This design was run with modified .lib files in place of the original ASAP7 PDK's. Gate delays, capacitances and power were changed (see the excerpt below), so these are not the results of the original ASAP7. The PDK's .lef, .gds and wire RC files are unchanged.

--- src/rtl/gray_seq_ctrl.sv ---
// gray_seq_ctrl
//   Runs a binary counter for a requested number of steps, up or down, and
//   presents the count as registered Gray code. A run can be paused and
//   resumed, or aborted. The count is kept between runs.
//
// Ports
//   clk       rising-edge clock
//   rstn      asynchronous active-low reset
//   start     begin a run (sampled only when idle)
//   len[N]    number of steps in the run (sampled with start)
//   dir       0 = count up, 1 = count down (sampled with start)
//   pause     hold the count while high during a run
//   stop      abort the current run
//   gray_out  registered Gray code of the internal binary count
//   busy      high while a run is active or paused
//   done      one-cycle pulse after the last step of a full run
//   wrap      one-cycle pulse after a step that wrapped the count
//   remain[N] steps still outstanding in the current run
//   err       sticky Gray-code integrity flag
//
// Build option
//   GRAY_SEQ_CHECK_EN  when defined, err latches if gray_out ever changes by
//                      more than one bit between clocks; otherwise err is 0.
module gray_seq_ctrl #(
  parameter int N = 4
) (
  input  logic         clk,
  input  logic         rstn,
  input  logic         start,
  input  logic [N-1:0] len,
  input  logic         dir,
  input  logic         pause,
  input  logic         stop,
  output logic [N-1:0] gray_out,
  output logic         busy,
  output logic         done,
  output logic         wrap,
  output logic [N-1:0] remain,
  output logic         err
);

  typedef enum logic [1:0] {
    IDLE  = 2'd0,
    RUN   = 2'd1,
    PAUSE = 2'd2,
    DONE  = 2'd3
  } state_t;

  localparam logic [N-1:0] ONE = N'(1);

  state_t       state, state_d;
  logic [N-1:0] bin;
  logic [N-1:0] bin_nxt;
  logic         dir_q;
  logic         load, step, clr;
  logic         wrap_nxt;

  function automatic logic [N-1:0] bin2gray(input logic [N-1:0] b);
    return b ^ (b >> 1);
  endfunction

  function automatic logic [N-1:0] bin_step(input logic [N-1:0] b, input logic down);
    return down ? (b - ONE) : (b + ONE);
  endfunction

  assign bin_nxt  = bin_step(bin, dir_q);
  assign wrap_nxt = dir_q ? (bin == '0) : (bin == '1);

  // next-state decode; stop outranks pause, and both outrank the step
  always_comb begin
    state_d = state;
    load    = 1'b0;
    step    = 1'b0;
    clr     = 1'b0;
    case (state)
      IDLE: begin
        if (start) begin
          load    = 1'b1;
          state_d = (len != '0) ? RUN : DONE;
        end
      end
      RUN: begin
        if (stop) begin
          clr     = 1'b1;
          state_d = IDLE;
        end else if (pause) begin
          state_d = PAUSE;
        end else begin
          step = 1'b1;
          if (remain == ONE) state_d = DONE;
        end
      end
      PAUSE: begin
        if (stop) begin
          clr     = 1'b1;
          state_d = IDLE;
        end else if (!pause) begin
          state_d = RUN;
        end
      end
      DONE: state_d = IDLE;
      default: state_d = IDLE;
    endcase
  end

  // state, count and registered outputs
  always_ff @(posedge clk or negedge rstn) begin
    if (!rstn) begin
      state    <= IDLE;
      bin      <= '0;
      gray_out <= '0;
      dir_q    <= 1'b0;
      remain   <= '0;
      busy     <= 1'b0;
      done     <= 1'b0;
      wrap     <= 1'b0;
    end else begin
      state <= state_d;
      busy  <= (state_d == RUN) || (state_d == PAUSE);
      done  <= (state_d == DONE);
      wrap  <= 1'b0;
      if (load) begin
        remain <= len;
        dir_q  <= dir;
      end else if (clr) begin
        remain <= '0;
      end else if (step) begin
        remain   <= remain - ONE;
        bin      <= bin_nxt;
        gray_out <= bin2gray(bin_nxt);
        wrap     <= wrap_nxt;
      end
    end
  end

`ifdef GRAY_SEQ_CHECK_EN
  logic [N-1:0] gray_prev;
  logic [N-1:0] gray_diff;

  assign gray_diff = gray_out ^ gray_prev;

  // more than one bit set <=> clearing the lowest set bit leaves something
  always_ff @(posedge clk or negedge rstn) begin
    if (!rstn) begin
      gray_prev <= '0;
      err       <= 1'b0;
    end else begin
      gray_prev <= gray_out;
      if ((gray_diff & (gray_diff - ONE)) != '0) err <= 1'b1;
    end
  end
`else
  assign err = 1'b0;
`endif

endmodule

--- config.mk ---
export PLATFORM = asap7
export DESIGN_NAME = gray_seq_ctrl
export DESIGN_NICKNAME = d
export VERILOG_FILES = /design/src/rtl/gray_seq_ctrl.sv
export SDC_FILE = /design/constraint.sdc
export NUM_CORES = 1
export LEC_CHECK = 0
export BUFFER_PORTS_ARGS = -buffer_cell BUFx2_ASAP7_75t_R
export CAP_MARGIN = 20
export CORE_ASPECT_RATIO = 0.75
export CORE_MARGIN = 2
export CORE_UTILIZATION = 23
export CORNER = TC
export CTS_BUF_LIST = BUFx4_ASAP7_75t_R BUFx8_ASAP7_75t_R BUFx16f_ASAP7_75t_R
export CTS_CLUSTER_DIAMETER = 50
export DETAILED_ROUTE_END_ITERATION = 10
export GPL_TIMING_DRIVEN = 0
export SLEW_MARGIN = 30
export SYNTH_ARGS = -nofsm -noshare
export SYNTH_HDL_FRONTEND = slang
export SYNTH_SLANG_ARGS = --single-unit
export TC_NLDM_LIB_FILES = /design/modified/asap7sc7p5t_AO_RVT_TT_nldm_211120.lib /design/modified/asap7sc7p5t_INVBUF_RVT_TT_nldm_220122.lib /design/modified/asap7sc7p5t_OA_RVT_TT_nldm_211120.lib /design/modified/asap7sc7p5t_SIMPLE_RVT_TT_nldm_211120.lib /design/modified/asap7sc7p5t_SEQ_RVT_TT_nldm_220123.lib
--- constraint.sdc ---
# times in ps, capacitances in fF
create_clock -name clk -period 375 [get_ports clk]
set_input_delay 37.5 -clock clk [delete_from_list [all_inputs] [get_ports clk]]
set_output_delay 37.5 -clock clk [all_outputs]
set_load 2 [all_outputs]
--- asap7_excerpts/config.mk ---
# Some lines of asap7/config.mk
# A value set with ?= is a default, which the design's own settings replace.
export DONT_USE_CELLS          = *x1p*_ASAP7* *xp*_ASAP7*
export DONT_USE_CELLS          += SDF* ICG*
export MIN_ROUTING_LAYER       ?= M2
export MIN_CLK_ROUTING_LAYER   ?= M4
export MAX_ROUTING_LAYER       ?= M7
--- asap7_excerpts/tech.lef ---
# Some lines of asap7/lef/asap7_tech_1x_201209.lef
LAYER M2
  TYPE ROUTING ;
  DIRECTION HORIZONTAL ;
  WIDTH 0.018 ;
  PITCH 0.045 0.036 ;
END M2
LAYER M3
  TYPE ROUTING ;
  DIRECTION VERTICAL ;
  PITCH 0.036 ;
  WIDTH 0.018 ;
END M3
LAYER M4
  TYPE ROUTING ;
  DIRECTION HORIZONTAL ;
  PITCH 0.048 ;
  WIDTH 0.024 ;
END M4
LAYER M5
  TYPE ROUTING ;
  DIRECTION VERTICAL ;
  PITCH 0.048 ;
  WIDTH 0.024 ;
END M5
LAYER M6
  TYPE ROUTING ;
  DIRECTION HORIZONTAL ;
  PITCH 0.064 ;
  WIDTH 0.032 ;
END M6
LAYER M7
  TYPE ROUTING ;
  DIRECTION VERTICAL ;
  PITCH 0.064 ;
  WIDTH 0.032 ;
  TYPE ROUTING ;
  DIRECTION VERTICAL ;
END M7
# Some lines of asap7/lef/asap7sc7p5t_28_R_1x_220121a.lef
SITE asap7sc7p5t
  CLASS CORE ;
  SIZE 0.054 BY 0.270 ;
END asap7sc7p5t
--- asap7_excerpts/setRC.tcl ---
# Some lines of asap7/setRC.tcl
# kohm/um and fF/um, for estimates until the routed wires are extracted.
set_layer_rc -layer M2 -resistance 4.62311E-02 -capacitance 1.84542E-01
set_layer_rc -layer M3 -resistance 3.63251E-02 -capacitance 1.53955E-01
set_layer_rc -layer M4 -resistance 2.03083E-02 -capacitance 1.89434E-01
set_layer_rc -layer M5 -resistance 1.93005E-02 -capacitance 1.71593E-01
set_layer_rc -layer M6 -resistance 1.18619E-02 -capacitance 1.76146E-01
set_layer_rc -layer M7 -resistance 1.25311E-02 -capacitance 1.47030E-01
set_wire_rc -signal -resistance 3.23151E-02 -capacitance 1.73323E-01
set_wire_rc -clock -resistance 5.13971E-02 -capacitance 1.44549E-01
--- asap7_excerpts/modified/cells.lib ---
/* modified .lib: these are not the original PDK's values */
/* Excerpt of the modified library that the flow read. It holds, for a selection of cell families,
   the type with the most instances after synthesis (run 1). It also covers part of the worst setup
   path after layout (run 1). Delay tables are given for some arcs of that path, cut to the rows and
   columns near its slews and loads. Of an arc's conditions, only those that set its delay on the
   path are kept. Further tables are examples, with their first few index points only. Units and
   nominal conditions, the same in each file, are given once. Other cells, attributes and tables are
   omitted. */
/* /design/modified/asap7sc7p5t_AO_RVT_TT_nldm_211120.lib (modified) */
library (asap7sc7p5t_AO_RVT_TT_nldm_211120) {
  delay_model : table_lookup;
  capacitive_load_unit (1,ff);
  leakage_power_unit : "1pW";
  time_unit : "1ps";
  voltage_unit : "1V";
  nom_voltage : 0.7;
  lu_table_template (delay_template_7x7_x1) {
    variable_1 : input_net_transition;
    variable_2 : total_output_net_capacitance;
  }
  cell (AO21x1_ASAP7_75t_R) {
    area : 0.08748;
    leakage_power () {
      value : 132.253;
    }
    pin (Y) {
      direction : output;
      function : "(A1 * A2) + (B)";
      timing () {
        related_pin : "A1";
        timing_sense : positive_unate;
        timing_type : combinational;
        cell_rise (delay_template_7x7_x1) {
          index_1 ("5, 10");
          index_2 ("0.72, 1.44, 2.88");
          values ( \
            "22.3819, 26.7749, 34.7574", \
            "23.8691, 28.26, 36.2352" \
          );
        }
      }
    }
    pin (A1) {
      direction : input;
      capacitance : 0.489302;
    }
    pin (A2) {
      direction : input;
      capacitance : 0.501618;
    }
    pin (B) {
      direction : input;
      capacitance : 0.502249;
    }
  }
}
/* /design/modified/asap7sc7p5t_INVBUF_RVT_TT_nldm_220122.lib (modified) */
library (asap7sc7p5t_INVBUF_RVT_TT_nldm_211120) {
  lu_table_template (delay_template_7x7_x1) {
    variable_1 : input_net_transition;
    variable_2 : total_output_net_capacitance;
  }
  power_lut_template (power_template_7x7_x1) {
    variable_1 : input_transition_time;
    variable_2 : total_output_net_capacitance;
  }
  cell (BUFx2_ASAP7_75t_R) {
    area : 0.0729;
    leakage_power () {
      value : 141.883;
    }
    pin (Y) {
      direction : output;
      function : "A";
      timing () {
        related_pin : "A";
        timing_sense : positive_unate;
        timing_type : combinational;
        cell_rise (delay_template_7x7_x1) {
          index_1 ("5, 10");
          index_2 ("1.44, 2.88");
          values ( \
            "25.0231, 29.9223", \
            "27.6498, 32.446" \
          );
        }
      }
    }
    pin (A) {
      direction : input;
      capacitance : 0.512908;
    }
  }
  cell (INVx1_ASAP7_75t_R) {
    area : 0.04374;
    leakage_power () {
      value : 67.5296;
    }
    pin (Y) {
      direction : output;
      function : "!A";
      timing () {
        related_pin : "A";
        timing_sense : negative_unate;
        timing_type : combinational;
        cell_rise (delay_template_7x7_x1) {
          index_1 ("5, 10, 20");
          index_2 ("0.72, 1.44, 2.88");
          values ( \
            "7.80508, 11.1206, 17.6003", \
            "9.83028, 13.126, 19.5636", \
            "13.1003, 17.2535, 23.916" \
          );
        }
      }
      internal_power () {
        related_pin : "A";
        rise_power (power_template_7x7_x1) {
          index_1 ("5, 10, 20");
          index_2 ("0.72, 1.44");
          values ( \
            "0.127655, 0.130995", \
            "0.122049, 0.1252", \
            "0.120083, 0.122075" \
          );
        }
      }
    }
    pin (A) {
      direction : input;
      capacitance : 0.644725;
    }
  }
}
/* /design/modified/asap7sc7p5t_OA_RVT_TT_nldm_211120.lib (modified) */
library (asap7sc7p5t_OA_RVT_TT_nldm_211120) {
  lu_table_template (delay_template_7x7_x1) {
    variable_1 : input_net_transition;
    variable_2 : total_output_net_capacitance;
  }
  cell (OA21x2_ASAP7_75t_R) {
    area : 0.10206;
    leakage_power () {
      value : 213.386;
    }
    pin (Y) {
      direction : output;
      function : "(A1 * B) + (A2 * B)";
      timing () {
        related_pin : "A2";
        timing_sense : positive_unate;
        timing_type : combinational;
        cell_rise (delay_template_7x7_x1) {
          index_1 ("20, 40");
          index_2 ("1.44, 2.88");
          values ( \
            "27.3388, 31.3799", \
            "33.1991, 37.2955" \
          );
        }
      }
    }
    pin (A1) {
      direction : input;
      capacitance : 0.460388;
    }
    pin (A2) {
      direction : input;
      capacitance : 0.48546;
    }
    pin (B) {
      direction : input;
      capacitance : 0.475303;
    }
  }
}
/* /design/modified/asap7sc7p5t_SIMPLE_RVT_TT_nldm_211120.lib (modified) */
library (asap7sc7p5t_SIMPLE_RVT_TT_nldm_211120) {
  lu_table_template (delay_template_7x7_x1) {
    variable_1 : input_net_transition;
    variable_2 : total_output_net_capacitance;
  }
  power_lut_template (power_template_7x7_x1) {
    variable_1 : input_transition_time;
    variable_2 : total_output_net_capacitance;
  }
  cell (AND3x1_ASAP7_75t_R) {
    area : 0.08748;
    leakage_power () {
      value : 78.5928;
    }
    pin (Y) {
      direction : output;
      function : "(A * B * C)";
      timing () {
        related_pin : "A";
        timing_sense : positive_unate;
        timing_type : combinational;
        cell_rise (delay_template_7x7_x1) {
          index_1 ("5, 10, 20");
          index_2 ("0.72, 1.44");
          values ( \
            "19.4938, 22.8602", \
            "20.6471, 24.0555", \
            "23.1979, 26.5084" \
          );
        }
      }
    }
    pin (A) {
      direction : input;
      capacitance : 0.57796;
    }
    pin (B) {
      direction : input;
      capacitance : 0.541955;
    }
    pin (C) {
      direction : input;
      capacitance : 0.541244;
    }
  }
  cell (FAx1_ASAP7_75t_R) {
    area : 0.20412;
    leakage_power () {
      value : 214.311;
    }
    pin (CON) {
      direction : output;
      function : "(!A * !B) + (!A * !CI) + (!B * !CI)";
      timing () {
        related_pin : "B";
        timing_sense : negative_unate;
        timing_type : combinational;
        when : "(!A * CI)";
        cell_rise (delay_template_7x7_x1) {
          index_1 ("20, 40, 80");
          index_2 ("0.72, 1.44");
          values ( \
            "28.6952, 35.4063", \
            "35.7925, 42.6233", \
            "46.5887, 55.6159" \
          );
        }
      }
    }
    pin (SN) {
      direction : output;
      function : "(A * B * !CI) + (A * !B * CI) + (!A * B * CI) + (!A * !B * !CI)";
    }
    pin (A) {
      direction : input;
      capacitance : 1.84523;
    }
    pin (B) {
      direction : input;
      capacitance : 2.01668;
    }
    pin (CI) {
      direction : input;
      capacitance : 1.5094;
    }
  }
  cell (NAND2x1_ASAP7_75t_R) {
    area : 0.08748;
    leakage_power () {
      value : 76.6378;
    }
    pin (Y) {
      direction : output;
      function : "(!A) + (!B)";
      timing () {
        related_pin : "A";
        timing_sense : negative_unate;
        timing_type : combinational;
        cell_rise (delay_template_7x7_x1) {
          index_1 ("5, 10, 20");
          index_2 ("0.72, 1.44");
          values ( \
            "11.311, 14.542", \
            "13.1808, 16.5179", \
            "17.1683, 20.4424" \
          );
        }
      }
      internal_power () {
        related_pin : "B";
        rise_power (power_template_7x7_x1) {
          index_1 ("5, 10");
          index_2 ("0.72, 1.44, 2.88");
          values ( \
            "0.122154, 0.127013, 0.130949", \
            "0.117348, 0.121155, 0.125559" \
          );
        }
      }
    }
    pin (A) {
      direction : input;
      capacitance : 0.831754;
    }
    pin (B) {
      direction : input;
      capacitance : 0.831878;
    }
  }
  cell (NOR2x1_ASAP7_75t_R) {
    area : 0.08748;
    leakage_power () {
      value : 102.578;
    }
    pin (Y) {
      direction : output;
      function : "(!A * !B)";
      timing () {
        related_pin : "A";
        timing_sense : negative_unate;
        timing_type : combinational;
        cell_rise (delay_template_7x7_x1) {
          index_1 ("5, 10");
          index_2 ("0.72, 1.44, 2.88");
          values ( \
            "8.54645, 11.13, 16.2197", \
            "9.93105, 12.535, 17.6512" \
          );
        }
      }
    }
    pin (A) {
      direction : input;
      capacitance : 0.811102;
    }
    pin (B) {
      direction : input;
      capacitance : 0.823916;
    }
  }
  cell (OR4x1_ASAP7_75t_R) {
    area : 0.10206;
    leakage_power () {
      value : 63.9554;
    }
    pin (Y) {
      direction : output;
      function : "(A) + (B) + (C) + (D)";
      timing () {
        related_pin : "A";
        timing_sense : positive_unate;
        timing_type : combinational;
        cell_rise (delay_template_7x7_x1) {
          index_1 ("5, 10, 20");
          index_2 ("0.72, 1.44, 2.88");
          values ( \
            "12.4168, 15.2372, 20.5944", \
            "13.9761, 16.7832, 22.1453", \
            "16.6578, 19.4666, 24.8357" \
          );
        }
      }
    }
    pin (A) {
      direction : input;
      capacitance : 0.643869;
    }
    pin (B) {
      direction : input;
      capacitance : 0.596003;
    }
    pin (C) {
      direction : input;
      capacitance : 0.591599;
    }
    pin (D) {
      direction : input;
      capacitance : 0.612611;
    }
  }
  cell (TIEHIx1_ASAP7_75t_R) {
    area : 0.04374;
    leakage_power () {
      value : 0.754076;
    }
    pin (H) {
      direction : output;
      function : "1";
    }
  }
  cell (XNOR2x1_ASAP7_75t_R) {
    area : 0.17496;
    leakage_power () {
      value : 230.025;
    }
    pin (Y) {
      direction : output;
      function : "(A * B) + (!A * !B)";
      timing () {
        related_pin : "B";
        timing_sense : positive_unate;
        timing_type : combinational;
        when : "A";
        cell_rise (delay_template_7x7_x1) {
          index_1 ("10, 20, 40, 80, 160");
          index_2 ("0.72, 1.44, 2.88");
          values ( \
            "28.7154, 31.6246, 36.596", \
            "31.9603, 34.8005, 39.7867", \
            "37.1862, 40.151, 45.2908", \
            "45.1765, 48.2499, 53.4675", \
            "56.1429, 59.4237, 64.8526" \
          );
        }
      }
      timing () {
        related_pin : "B";
        timing_sense : negative_unate;
        timing_type : combinational;
        when : "!A";
        cell_rise (delay_template_7x7_x1) {
          index_1 ("10, 20, 40, 80, 160");
          index_2 ("0.72, 1.44");
          values ( \
            "16.1039, 20.1996", \
            "19.5625, 23.9382", \
            "24.5638, 29.7609", \
            "31.7048, 38.2136", \
            "41.6895, 50.0835" \
          );
        }
      }
    }
    pin (A) {
      direction : input;
      capacitance : 1.27643;
    }
    pin (B) {
      direction : input;
      capacitance : 1.27373;
    }
  }
  cell (XNOR2x2_ASAP7_75t_R) {
    area : 0.16038;
    pin (Y) {
      direction : output;
      function : "(A * B) + (!A * !B)";
      timing () {
        related_pin : "B";
        timing_sense : negative_unate;
        timing_type : combinational;
        when : "!A";
        cell_fall (delay_template_7x7_x1) {
          index_1 ("20, 40");
          index_2 ("2.88, 5.76");
          values ( \
            "58.6362, 66.9504", \
            "64.1225, 72.43" \
          );
        }
      }
    }
    pin (A) {
      direction : input;
      capacitance : 0.81703;
    }
    pin (B) {
      direction : input;
      capacitance : 0.789892;
    }
  }
}
/* /design/modified/asap7sc7p5t_SEQ_RVT_TT_nldm_220123.lib (modified) */
library (asap7sc7p5t_SEQ_RVT_TT_nldm_220123) {
  lu_table_template (delay_template_7x7) {
    variable_1 : input_net_transition;
    variable_2 : total_output_net_capacitance;
  }
  power_lut_template (passive_power_template_7x1) {
    variable_1 : input_transition_time;
  }
  cell (DFFASRHQNx1_ASAP7_75t_R) {
    area : 0.37908;
    leakage_power () {
      value : 334.724;
    }
    pin (QN) {
      direction : output;
      function : "IQN";
      timing () {
        related_pin : "CLK";
        timing_sense : non_unate;
        timing_type : rising_edge;
        cell_fall (delay_template_7x7) {
          index_1 ("10, 20, 40");
          index_2 ("2.88, 5.76");
          values ( \
            "79.2872, 94.7307", \
            "83.1521, 98.5984", \
            "89.67, 105.121" \
          );
        }
      }
    }
    pin (CLK) {
      direction : input;
      capacitance : 0.416609;
      internal_power () {
        when : "(!D * !RESETN * !SETN * !QN)";
        rise_power (passive_power_template_7x1) {
          index_1 ("5, 10, 20");
          values ( \
            "0.20026, 0.198081, 0.194421" \
          );
        }
      }
    }
    pin (D) {
      direction : input;
      capacitance : 0.505511;
    }
    pin (RESETN) {
      direction : input;
      capacitance : 0.665811;
    }
    pin (SETN) {
      direction : input;
      capacitance : 0.971505;
    }
    ff (IQN,IQNN) {
      clear : "!SETN";
      clocked_on : "CLK";
      next_state : "!D";
      preset : "!RESETN";
    }
  }
}
(results with the modified .lib)
After elaboration in Yosys (flattened, before gate mapping)

Index checks and enable logic that the tools add are counted.

Bits in registers: 18
Logic and storage cells: 52
Input port bits: 10

Bitwise operators: 3
Multiplexer cells: 23
Equal/unequal tests: 8
Reduce and logical (&&, ||, !) cells: 7
$add $sub $neg: 3

Operator list:

| operator                                         | number |
|---|---|
| 2-to-1 mux 4 bit                                 | 4 |
| 2-to-1 mux 2 bit                                 | 7 |
| 2-to-1 mux 1 bit                                 | 11 |
| == test 2 bit, second input constant             | 4 |
| case mux 2 bit (4 select lines)                  | 1 |
| subtractor 4 x 1 -> 4 bit, second input constant | 2 |
| adder 4 x 1 -> 4 bit, second input constant      | 1 |
| == test 2 x 1 -> 1 bit, second input constant    | 2 |
| == test 4 x 1 -> 1 bit, second input constant    | 1 |
| == test 4 bit, second input constant             | 1 |
| logical NOT 4 bit                                | 1 |
| nonzero test 4 bit                               | 1 |
| bitwise XOR 4 x 3 -> 4 bit                       | 1 |
| AND reduction 3 bit                              | 1 |
| nonzero test 3 bit                               | 1 |
| logical NOT 2 bit                                | 1 |
| NOT 1 bit                                        | 2 |
| OR reduction 2 bit                               | 1 |
| logical OR 1 bit                                 | 1 |

Longest topological paths before layout

Gate-level depths: netlist (run 1).

Depth after elaboration: 7
Gate-level depth with buffers: 6
Gate-level depth less buffers: 6

Least setup slack after synthesis (run 1)

No wires, ideal clock.

Path type: register to register
From: reg bin[1]
To: reg gray_out[2]
Library setup time: 22.1 ps
Path buffers: 0
Path slack: 31.6 ps
Arrival: 321.3 ps
Cell stages (with the launch flop): 7
Path through: DFFASRHQNx1 > FAx1 > XNOR2x1 > XNOR2x2 > XNOR2x1 > XNOR2x1 > OA21x2

Longest elaborated chain between the ends: 3

Ends and longest elaborated chain:

| what                                                                     | RTL line | RTL |
|---|---|---|
| start, declared                                                          | 52       | `logic [N-1:0] bin;` |
| start signal, assigned                                                   | 129      | `bin <= bin_nxt;` |
| adder 4 x 1 -> 4 bit / subtractor 4 x 1 -> 4 bit (equally long branches) | 63       | `return down ? (b - ONE) : (b + ONE);` |
| 2-to-1 mux 4 bit *                                                       | 63       |  |
| bitwise XOR 4 x 3 -> 4 bit *                                             | 59       | `return b ^ (b >> 1);` |
| end signal, assigned                                                     | 130      | `gray_out <= bin2gray(bin_nxt);` |
| end, declared                                                            | 34       | `output logic [N-1:0] gray_out,` |

Every way passes the cells marked *; elsewhere a longest branch is shown, timed or not.
A chain may end at the register's enable or synchronous reset.

Worst setup path after layout (run 1)

Same ends and word-level chain as after synthesis.

Use of the excerpt's cells after synthesis (run 1)

Instances and area:

| cell                          | number | area (um2) |
|---|---|---|
| DFFASRHQNx1                   | 17     | 6.444 |
| INVx1                         | 17     | 0.744 |
| NAND2x1                       | 11     | 0.962 |
| OA21x2                        | 6      | 0.612 |
| AO21x1                        | 6      | 0.525 |
| AND3x1                        | 4      | 0.350 |
| XNOR2x1                       | 3      | 0.525 |
| XNOR2x2                       | 3      | 0.481 |
| OR4x1                         | 3      | 0.306 |
| NOR2x1                        | 3      | 0.262 |
| BUFx2                         | 3      | 0.219 |
| FAx1                          | 1      | 0.204 |
| TIEHIx1                       | 1      | 0.044 |
| types not in the excerpt (17) | 31     | 3.572 |
| total                         | 109    | 15.251 |

Worst setup path after layout (run 1), arc by arc

Loads are pin plus wire capacitance. Wire resistance can move a delay away from a plain table lookup.

Path type: register to register
Launch clock arrival: 75.4 ps

Arcs:

| cell        | arc       | transitions  | input wire delay (ps) | input transition (ps) | load capacitance (fF) | arc delay (ps) |
|---|---|---|---|---|---|---|
| DFFASRHQNx1 | CLK -> QN | rise -> fall | 0.0                   | 29.4                  | 5.50                  | 99.9 |
| FAx1        | B -> CON  | fall -> rise | 0.6                   | 65.2                  | 1.36                  | 49.9 |
| XNOR2x1     | B -> Y    | rise -> rise | 0.1                   | 62.2                  | 0.94                  | 42.5 |
| XNOR2x2     | B -> Y    | rise -> fall | 0.1                   | 39.1                  | 2.97                  | 64.0 |
| XNOR2x1     | B -> Y    | fall -> rise | 0.4                   | 25.0                  | 1.30                  | 24.5 |
| XNOR2x1     | B -> Y    | rise -> rise | 0.1                   | 36.9                  | 0.58                  | 35.8 |
| OA21x2      | A2 -> Y   | rise -> rise | 0.0                   | 21.8                  | 0.54                  | 25.3 |

Arrival: 418.6 ps
Required time: 437.0 ps
Path slack: 18.4 ps

(results with the modified .lib)
==> results of run 1 <==
power breakdown:
part           internal (mW)  total [mW]  leakage (nW)  switching (mW)
logic                 0.0779       0.150          9.54          0.0717
registers             0.0590      0.0866          3.37          0.0275
clock network        0.00976      0.0261         0.440          0.0164
total                  0.147       0.262          13.3           0.116
cell families (layout without fill, tap and decap cells):
kind of cell	after synthesis	after routing	synth area share, %
AO/OA/AOI/OAI	25	25	17.9
flip-flops	17	17	42.3
adder cells (fa/ha/maj)	1	1	1.34
buffers and inverters	24	56	9.27
AND/OR/NAND/NOR	31	31	18.9
XOR/XNOR	9	9	9.75
other	2	18	0.574
how the worst max path moves through the flow:
stage	from	end	slack (ps)
2_1_floorplan	bin[1]$_DFFE_PN0P_	gray_out[2]$_DFFE_PN0P_	32
3_3_place_gp	bin[1]$_DFFE_PN0P_	gray_out[2]$_DFFE_PN0P_	20
3_5_place_dp	bin[1]$_DFFE_PN0P_	gray_out[2]$_DFFE_PN0P_	18
4_1_cts	dir_q$_DFFE_PN0P_	gray_out[2]$_DFFE_PN0P_	15
5_1_grt	bin[1]$_DFFE_PN0P_	gray_out[2]$_DFFE_PN0P_	9
6_report	bin[1]$_DFFE_PN0P_	gray_out[2]$_DFFE_PN0P_	18
final cells by class:
cell class | count | share of cell area, %
multi-input combinational | 66 | 36.9
sequential | 17 | 32.5
timing repair buffer | 28 | 10.3
tap | 50 | 7.36
inverter | 18 | 4.12
tie | 18 | 3.97
buffer | 6 | 3.02
clock buffer | 3 | 1.55
clock inverter | 1 | 0.294
routing by layer:
| layer | wire [um] | GRT usage, % |
|---|---|---|
| M2 | 129 | 6.02 |
| M3 | 124 | 4.03 |
| M4 | 29 | 1.57 |
| M5 | 8 | 0.661 |
| M6 | 0 | 0 |
| M7 | 0 | 0 |
per-stage QoR:
step,utilization (%),area [um2],cells
global placement,29.9,18.9,195
finish,31.4,19.8,207
detailed placement,29.9,18.9,195
global route,31.4,19.8,207
floorplan,-,16.0,125
CTS,31.4,19.8,207
placed cells by master, fill, tap and decap left out, types with 2 or more instances in the layout:
| cell type | Yosys | layout |
|---|---|---|
| AND2x2_ASAP7_75t_R | 3 | 3 |
| AND3x1_ASAP7_75t_R | 4 | 4 |
| AO21x1_ASAP7_75t_R | 6 | 6 |
| AO32x1_ASAP7_75t_R | 2 | 2 |
| AOI21x1_ASAP7_75t_R | 5 | 5 |
| AOI22x1_ASAP7_75t_R | 2 | 2 |
| BUFx2_ASAP7_75t_R | 3 | 31 |
| BUFx4_ASAP7_75t_R | 0 | 3 |
| BUFx6f_ASAP7_75t_R | 2 | 2 |
| DFFASRHQNx1_ASAP7_75t_R | 17 | 17 |
| INVx1_ASAP7_75t_R | 17 | 17 |
| NAND2x1_ASAP7_75t_R | 11 | 11 |
| NOR2x1_ASAP7_75t_R | 3 | 3 |
| OA21x2_ASAP7_75t_R | 6 | 6 |
| OAI21x1_ASAP7_75t_R | 2 | 2 |
| OR3x1_ASAP7_75t_R | 3 | 3 |
| OR4x1_ASAP7_75t_R | 3 | 3 |
| TIEHIx1_ASAP7_75t_R | 1 | 17 |
| XNOR2x1_ASAP7_75t_R | 3 | 3 |
| XNOR2x2_ASAP7_75t_R | 3 | 3 |
| XOR2x2_ASAP7_75t_R | 3 | 3 |
state kept, by name, indices dropped and copies added, names as in the netlist:
| signal | cells |
|---|---|
| remain | 4 |
| gray_out | 4 |
| dir_q | 1 |
| busy | 1 |
| state | 2 |
| wrap | 1 |
| bin | 3 |
| done | 1 |
worst max-delay path: stages, from the launching register on:
cell	delay, ps
DFFASRHQNx1_ASAP7_75t_R	100
FAx1_ASAP7_75t_R	50
XNOR2x1_ASAP7_75t_R	43
XNOR2x2_ASAP7_75t_R	64
XNOR2x1_ASAP7_75t_R	24
XNOR2x1_ASAP7_75t_R	36
OA21x2_ASAP7_75t_R	25
repair_timing:
| action | in CTS | in global routing |
|---|---|---|
| setup buffers | 0 | 0 |
| hold endpoints to repair | 22 | 0 |
| hold buffers | 8 | 0 |
==> metrics.md, run 1 <==
| Metric | Value |
|---|---|
| Kind of launch point of the worst setup path | flop |
| Register-to-register path setup slack | 18 ps |
| Starting utilization of the core area | 24.2% |
| Post-place setup slack | around 18 ps |
| Post-synth ARST share | between 90% and 100% |
| Final count of hold timing violations | 0 |
| Number of distinct library cell variants in the gate-level netlist after synthesis | 30 |
| Core area | ~63 um2 |
| Setup-failing EPs final | 0 |
| Setup skew after layout | 3.84 ps |
| Core Rows | 25 |
| Pwr Density | between 10,000 and 15,000 nW/um2 |
| Detailed-route wire length | 292 um |
| Mapped Cells | approximately 110 |
| Root cell of the clock tree | BUFx4_ASAP7_75t_R |
| Biggest area consumer among synthesized cells | DFFASRHQNx1_ASAP7_75t_R |
| DR vias | ~1,100 |
| Leak Pwr | 13.3 nW |
| Unrepaired setup endpoints after global routing | no |
| Share of cells above drive strength 1 | roughly 36% |
| Post-layout nets | 169 |
| Most used DFF post-synth | DFFASRHQNx1_ASAP7_75t_R |
| Post-layout total power | about 0.26 mW |
| Ranking of synthesized cells by area | DFFASRHQNx1_ASAP7_75t_R 42%, NAND2x1_ASAP7_75t_R 6.3%, INVx1_ASAP7_75t_R 4.9% |
| Setup_tns | 0 ps |
| Cell count of the worst reg-to-reg path | 6 |
| FILL cells | approximately 320 |
| First-pass GRT wire length | between 400 and 500 um |
| Clock Sink Count | 17 |
| Number of resized instances in the post-cts repair step | 0 |
| Syn-to-layout area delta | 29.9% |
| Number of input and output port buffers inserted | 20 |
| Number of clock buffers inserted by TritonCTS | 3 |
| Vert. Die Dim | about 11 um |
| Data arrival at the endpoint of the critical path | roughly 420 ps |
| Area taken by multi-input logic gates | about 7.3 um2 |
| Global placer's final weighted congestion | 0.515 |
| Register Area | roughly 6.4 um2 |
| Maximum VDD drop | around 2.7 mV |
| Number of global-route vias before repair | 953 |
| Detail Route Antenna Nets | 0 |
| Fraction of the yosys area taken by sequential cells | between 40% and 50% |
| Worst Slack Setup Final | 18.4 ps |
| Commonest cells post-synth | 17 x DFFASRHQNx1_ASAP7_75t_R, 17 x INVx1_ASAP7_75t_R, 11 x NAND2x1_ASAP7_75t_R, 6 x AO21x1_ASAP7_75t_R, 6 x OA21x2_ASAP7_75t_R |
| Terminating pin of the worst hold path | dir_q$_DFFE_PN0P_ |
| Worst Hold Slack | a little under 3 ps |
| Average vias per placed instance | about 5 |
| Max-cap violations | 0 |
| Clock period minus worst slack | around 360 ps |
| Starting DRT DRC Count | 39 |
| Period utilisation layout | between 90% and 100% |
| Clock tree from TritonCTS | built |
| Grt ovf | 0 |
| Number of top-level pins | 22 |
| Maximum number of pins on one net before global-route repair | 18 |
| CTS clock-pin slew for the worst setup and hold paths | between 20 and 30 ps |
| Deepest clock path buffer count | 2 |
| #FFs+latches synth | 17 |
| HPWL reported at the end of detailed placement | ~240 um |
| Actual transition at the worst max-transition pin | 103 ps |
| Critical path required time | ~440 ps |
| Final slew viol count | 0 |
| Startpoint of the worst register-to-register path | bin[1]$_DFFE_PN0P_ |
| Nature of the critical path endpoint | flop |
| Outcome | complete, no violations |
| DIE AREA | around 150 um2 |
| Horizontal extent of the die | between 10 and 15 um |
| Maximum level of the CTS H-tree | 1 |
| Clock insertion delay at the later pin of the skew report | approximately 76 ps |
| Critical Setup Path Class | reg2reg |
| Maximum frequency from static timing analysis | 2800 MHz |
| Startpoint of the lowest-slack hold path | dir |
| Worst hold stages | 3 |
| Number of antenna repair diodes | 0 |
| Mean instance size in the synthesized netlist | 0.140 um2 |
| Worst slew margin | between 60% and 70% |
| Average detailed-routed wire length per instance | between 1 and 1.5 um |
| Worst hold-check path type | in2reg |
| Endpoint of the worst register-to-register path | gray_out[2]$_DFFE_PN0P_ |
| Synth Warn # | 1 |
| Total global-route track usage | under 10% |
| Synth top area share | 42.3% |
| Mapped cell area | approximately 15 um2 |
| Detailed-routing iteration count for the pre-antenna-repair pass | 2 |
| Highest fanout seen on the critical path | 5 |
| Remaining DRCs | 0 |
(Power assumes the default switching activity.)
==> inputs of run 2 (changes only) <==
--- a/config.mk
+++ b/config.mk
@@ -7,6 +7,8 @@
 export LEC_CHECK = 0
 export BUFFER_PORTS_ARGS = -buffer_cell BUFx2_ASAP7_75t_R
 export CAP_MARGIN = 20
+export CELL_PAD_IN_SITES_DETAIL_PLACEMENT = 1
+export CELL_PAD_IN_SITES_GLOBAL_PLACEMENT = 2
 export CORE_ASPECT_RATIO = 0.75
 export CORE_MARGIN = 2
 export CORE_UTILIZATION = 23
@@ -15,6 +17,7 @@
 export CTS_CLUSTER_DIAMETER = 50
 export DETAILED_ROUTE_END_ITERATION = 10
 export GPL_TIMING_DRIVEN = 0
+export PLACE_DENSITY_LB_ADDON = 0.1
 export SLEW_MARGIN = 30
 export SYNTH_ARGS = -nofsm -noshare
 export SYNTH_HDL_FRONTEND = slang
(results with the modified .lib)
==> run 2 against run 1 <==
Against the previous run:
- die area unchanged
- core utilization shrank 0.12 points
- critical path type unchanged
- first-iteration DRC count is the same
- maximum frequency is 0.60% lower
- largest cell class unchanged
- critical path depth is the same
- clock-buffer cell count did not move
- cell count down 0.48%
==> metrics.md, run 2 (same netlist as run 1, synthesis figures left out) <==
| Metric | Value |
|---|---|
| Detailed-routing iteration count for the pre-antenna-repair pass | 2 (unchanged) |
| Final count of hold timing violations | 0 (unchanged) |
| Final slew viol count | 0 (unchanged) |
| Leak Pwr | 13.2 nW (-0.89%) |
| Slowest cell on the critical path | DFFASRHQNx1_ASAP7_75t_R |
| Post-layout nets | 168 (-0.59%) |
| Largest registers in the final layout | gray_out x4, remain x4, bin x3 |
| Grt ovf | 0 (unchanged) |
| Outcome | complete, no violations |
| Final design area excluding fillers | 19.7 um2 (-0.37%) |
| Core area | 63.1 um2 (unchanged) |
| Number of global-route vias before repair | 1,098 (+15%) |
| Clock insertion delay at the later pin of the skew report | 76 ps (about the same) |
| Share of power burned in combinational logic | 56.9% (about the same) |
| Data arrival at the endpoint of the critical path | 421 ps (+2 ps) |
| Post-place setup slack | 18.3 ps (+0.476 ps) |
| Clock period minus worst slack | 359 ps (+2.15 ps) |
| First-pass GRT wire length | 544 um (+15%) |
| Unrepaired setup endpoints after global routing | no |
| Highest fanout seen on the critical path | 5 (unchanged) |
| Maximum number of pins on one net before global-route repair | 18 (unchanged) |
| Final core area utilization | 31.3% (-0.12 points) |
| Clock tree from TritonCTS | built |
| Max-cap violations | 0 (unchanged) |
| Terminating pin of the worst hold path | done$_DFF_PN0_ |
| Most common cell after layout, fill and taps aside | BUFx2_ASAP7_75t_R |
| Period utilisation layout | 95.7% (+0.57 points) |
| Sequential cell fraction of total power | 33.0% (about the same) |
| Startpoint of the lowest-slack hold path | len[1] |
| Maximum level of the CTS H-tree | 1 (unchanged) |
| DR vias | 1,079 (+2.3%) |
| Cell count of the worst reg-to-reg path | 6 (unchanged) |
| Core Rows | 25 (unchanged) |
| Vert. Die Dim | 11.1 um (unchanged) |
| Maximum frequency from static timing analysis | 2790 MHz (-0.60%) |
| Startpoint of the worst register-to-register path | bin[1]$_DFFE_PN0P_ |
| Nature of the critical path endpoint | flop |
| FILL cells | 375 (+19%) |
| Worst hold-check path type | in2reg |
| Setup skew after layout | 3.43 ps (-0.406 ps) |
| DIE AREA | 148 um2 (unchanged) |
| CTS clock-pin slew for the worst setup and hold paths | 30 ps (about the same) |
| Average vias per placed instance | 5.24 (+2.8%) |
| Post-CTS setup repair buffer count | 0 (unchanged) |
| Kind of launch point of the worst setup path | flop |
| Quantity of hold-fixing buffers added after cts | 7 (-1) |
| Worst slew margin | 66.3% (-1.4 points) |
| Number of clock buffers inserted by TritonCTS | 3 (unchanged) |
| Total global-route track usage | 2.89% (+0.40 points) |
| Clock Sink Count | 17 (unchanged) |
| Actual transition at the worst max-transition pin | 108 ps (+4.64 ps) |
| Starting utilization of the core area | 24.2% (unchanged) |
| Net switching power | 0.117 mW (+1.2%) |
| Deepest clock path buffer count | 2 (unchanged) |
| Routed wl M4 | 23 um (-21%) |
| Root cell of the clock tree | BUFx4_ASAP7_75t_R |
| Clock power share | 10.1% (about the same) |
| Starting DRT DRC Count | 39 (unchanged) |
| Design internal power | 0.146 mW (-0.15%) |
| Number of antenna repair diodes | 0 (unchanged) |
| Maximum VDD drop | 2.37 mV (-13%) |
| Most prevalent standard cell on the critical path | XNOR2x1_ASAP7_75t_R |
| Family with the most delay on the worst path | XOR/XNOR gates |
| M2 Wirelength | 142 um (+10%) |
| Highest-count cells in the layout ignoring fill and taps | 30 x BUFx2_ASAP7_75t_R, 17 x INVx1_ASAP7_75t_R, 17 x DFFASRHQNx1_ASAP7_75t_R, 17 x TIEHIx1_ASAP7_75t_R, 11 x NAND2x1_ASAP7_75t_R |
| Worst Slack Setup Final | 16.2 ps (-2.15 ps) |
| Number of resized instances in the post-cts repair step | 0 (unchanged) |
| Endpoint of the worst register-to-register path | gray_out[2]$_DFFE_PN0P_ |
| Setup-failing EPs final | 0 (unchanged) |
| Syn-to-layout area delta | 29.4% |
| Crit path cell chain | FAx1 > XNOR2x1 > XNOR2x2 > XNOR2x1 > XNOR2x1 > OA21x2 |
| Sum of M3 wire segment lengths after detailed routing | 150 um (+21%) |
| HPWL reported at the end of detailed placement | 261 um (+10%) |
| Share of cells above drive strength 1 | 35.9% (-0.41 points) |
| Worst Hold Slack | 1.62 ps (-1.28 ps) |
| Setup_tns | 0 ps (unchanged) |
| Detailed-route wire length | 332 um (+14%) |
| Detail Route Antenna Nets | 0 (unchanged) |
| Number of top-level pins | 22 (unchanged) |
| Register-to-register path setup slack | 16 ps (-2 ps) |
| Critical path required time | 437 ps (about the same) |
| Longest individual stage delay on the worst path | 101 ps (about the same) |
| Number of input and output port buffers inserted | 20 (unchanged) |
| Average detailed-routed wire length per instance | 1.61 um (+14%) |
| Critical Setup Path Class | reg2reg |
| Count of buffering cells on the critical path with inverters included | 0 (unchanged) |
| Post-Place Cell Area | 18.9 um2 (unchanged) |
| Global placer's final weighted congestion | 0.529 (+2.7%) |
| Horizontal extent of the die | 13.4 um (unchanged) |
| Worst hold stages | 3 (unchanged) |
| Proportion of total power due to net switching | 44.4% (+0.34 points) |
| Remaining DRCs | 0 (unchanged) |
| Pwr Density | 13,300 nW/um2 (+0.83%) |
==> run 2: cell count changes in the layout (fill, tap and decap cells not counted), sizes merged <==
cell / change
BUF: -1
==> run 2: through the flow <==
step | total power [mW] | instances
floorplan | 0.211 | 125
finish | 0.264 | 206
global route | 0.280 | 206
global placement | 0.238 | 195
CTS | 0.268 | 206
detailed placement | 0.240 | 195
==> run 2: layout make-up <==
cell class	count	area [um2]	area share, %
Multi-Input combinational cell	66	7.30	37.0
Sequential cell	17	6.44	32.6
Timing Repair Buffer	27	1.97	9.97
Tap cell	50	1.46	7.39
Inverter	18	0.816	4.14
Tie cell	18	0.787	3.99
Buffer	6	0.598	3.03
Clock buffer	3	0.306	1.55
Clock inverter	1	0.0583	0.295
==> run 2: worst max-delay path by stage <==
stage	startpoint	end	slack (ps)	cells past startpoint
after floorplan	bin[1]$_DFFE_PN0P_	gray_out[2]$_DFFE_PN0P_	32	6
after global placement	bin[1]$_DFFE_PN0P_	gray_out[2]$_DFFE_PN0P_	20	6
after detailed placement	bin[1]$_DFFE_PN0P_	gray_out[2]$_DFFE_PN0P_	18	6
after CTS	bin[1]$_DFFE_PN0P_	gray_out[2]$_DFFE_PN0P_	15	6
after global routing	bin[1]$_DFFE_PN0P_	gray_out[2]$_DFFE_PN0P_	5	6
final	bin[1]$_DFFE_PN0P_	gray_out[2]$_DFFE_PN0P_	16	6
==> run 2: power groups by stage <==
stage / registers [mW] / clock network (mW) / logic [mW]
after floorplan: 0.0841 / 0 / 0.126
after global placement: 0.0884 / 0 / 0.150
after global routing: 0.0894 / 0.0294 / 0.161
final: 0.0869 / 0.0267 / 0.150
after CTS: 0.0874 / 0.0282 / 0.153
after detailed placement: 0.0886 / 0 / 0.151
==> run 2: metal layers <==
metal | part of all wire (%) | track usage [%] | vias to the layer above
M1 | - | - | 423
M6 | 0 | 0 | 0
M3 | 45 | 5.48 | 31
M5 | 4.5 | 0.936 | 0
M2 | 43 | 6.00 | 611
M4 | 6.9 | 1.70 | 14
M7 | 0 | 0 | -
==> run 2: worst reg2reg max path: cells and delay by family, from the launching register on <==
kind            cells  stage delay (ps)
compound gates      1               26
xor+xnor            4              168
fa+ha+maj           1               51
flops               1              101
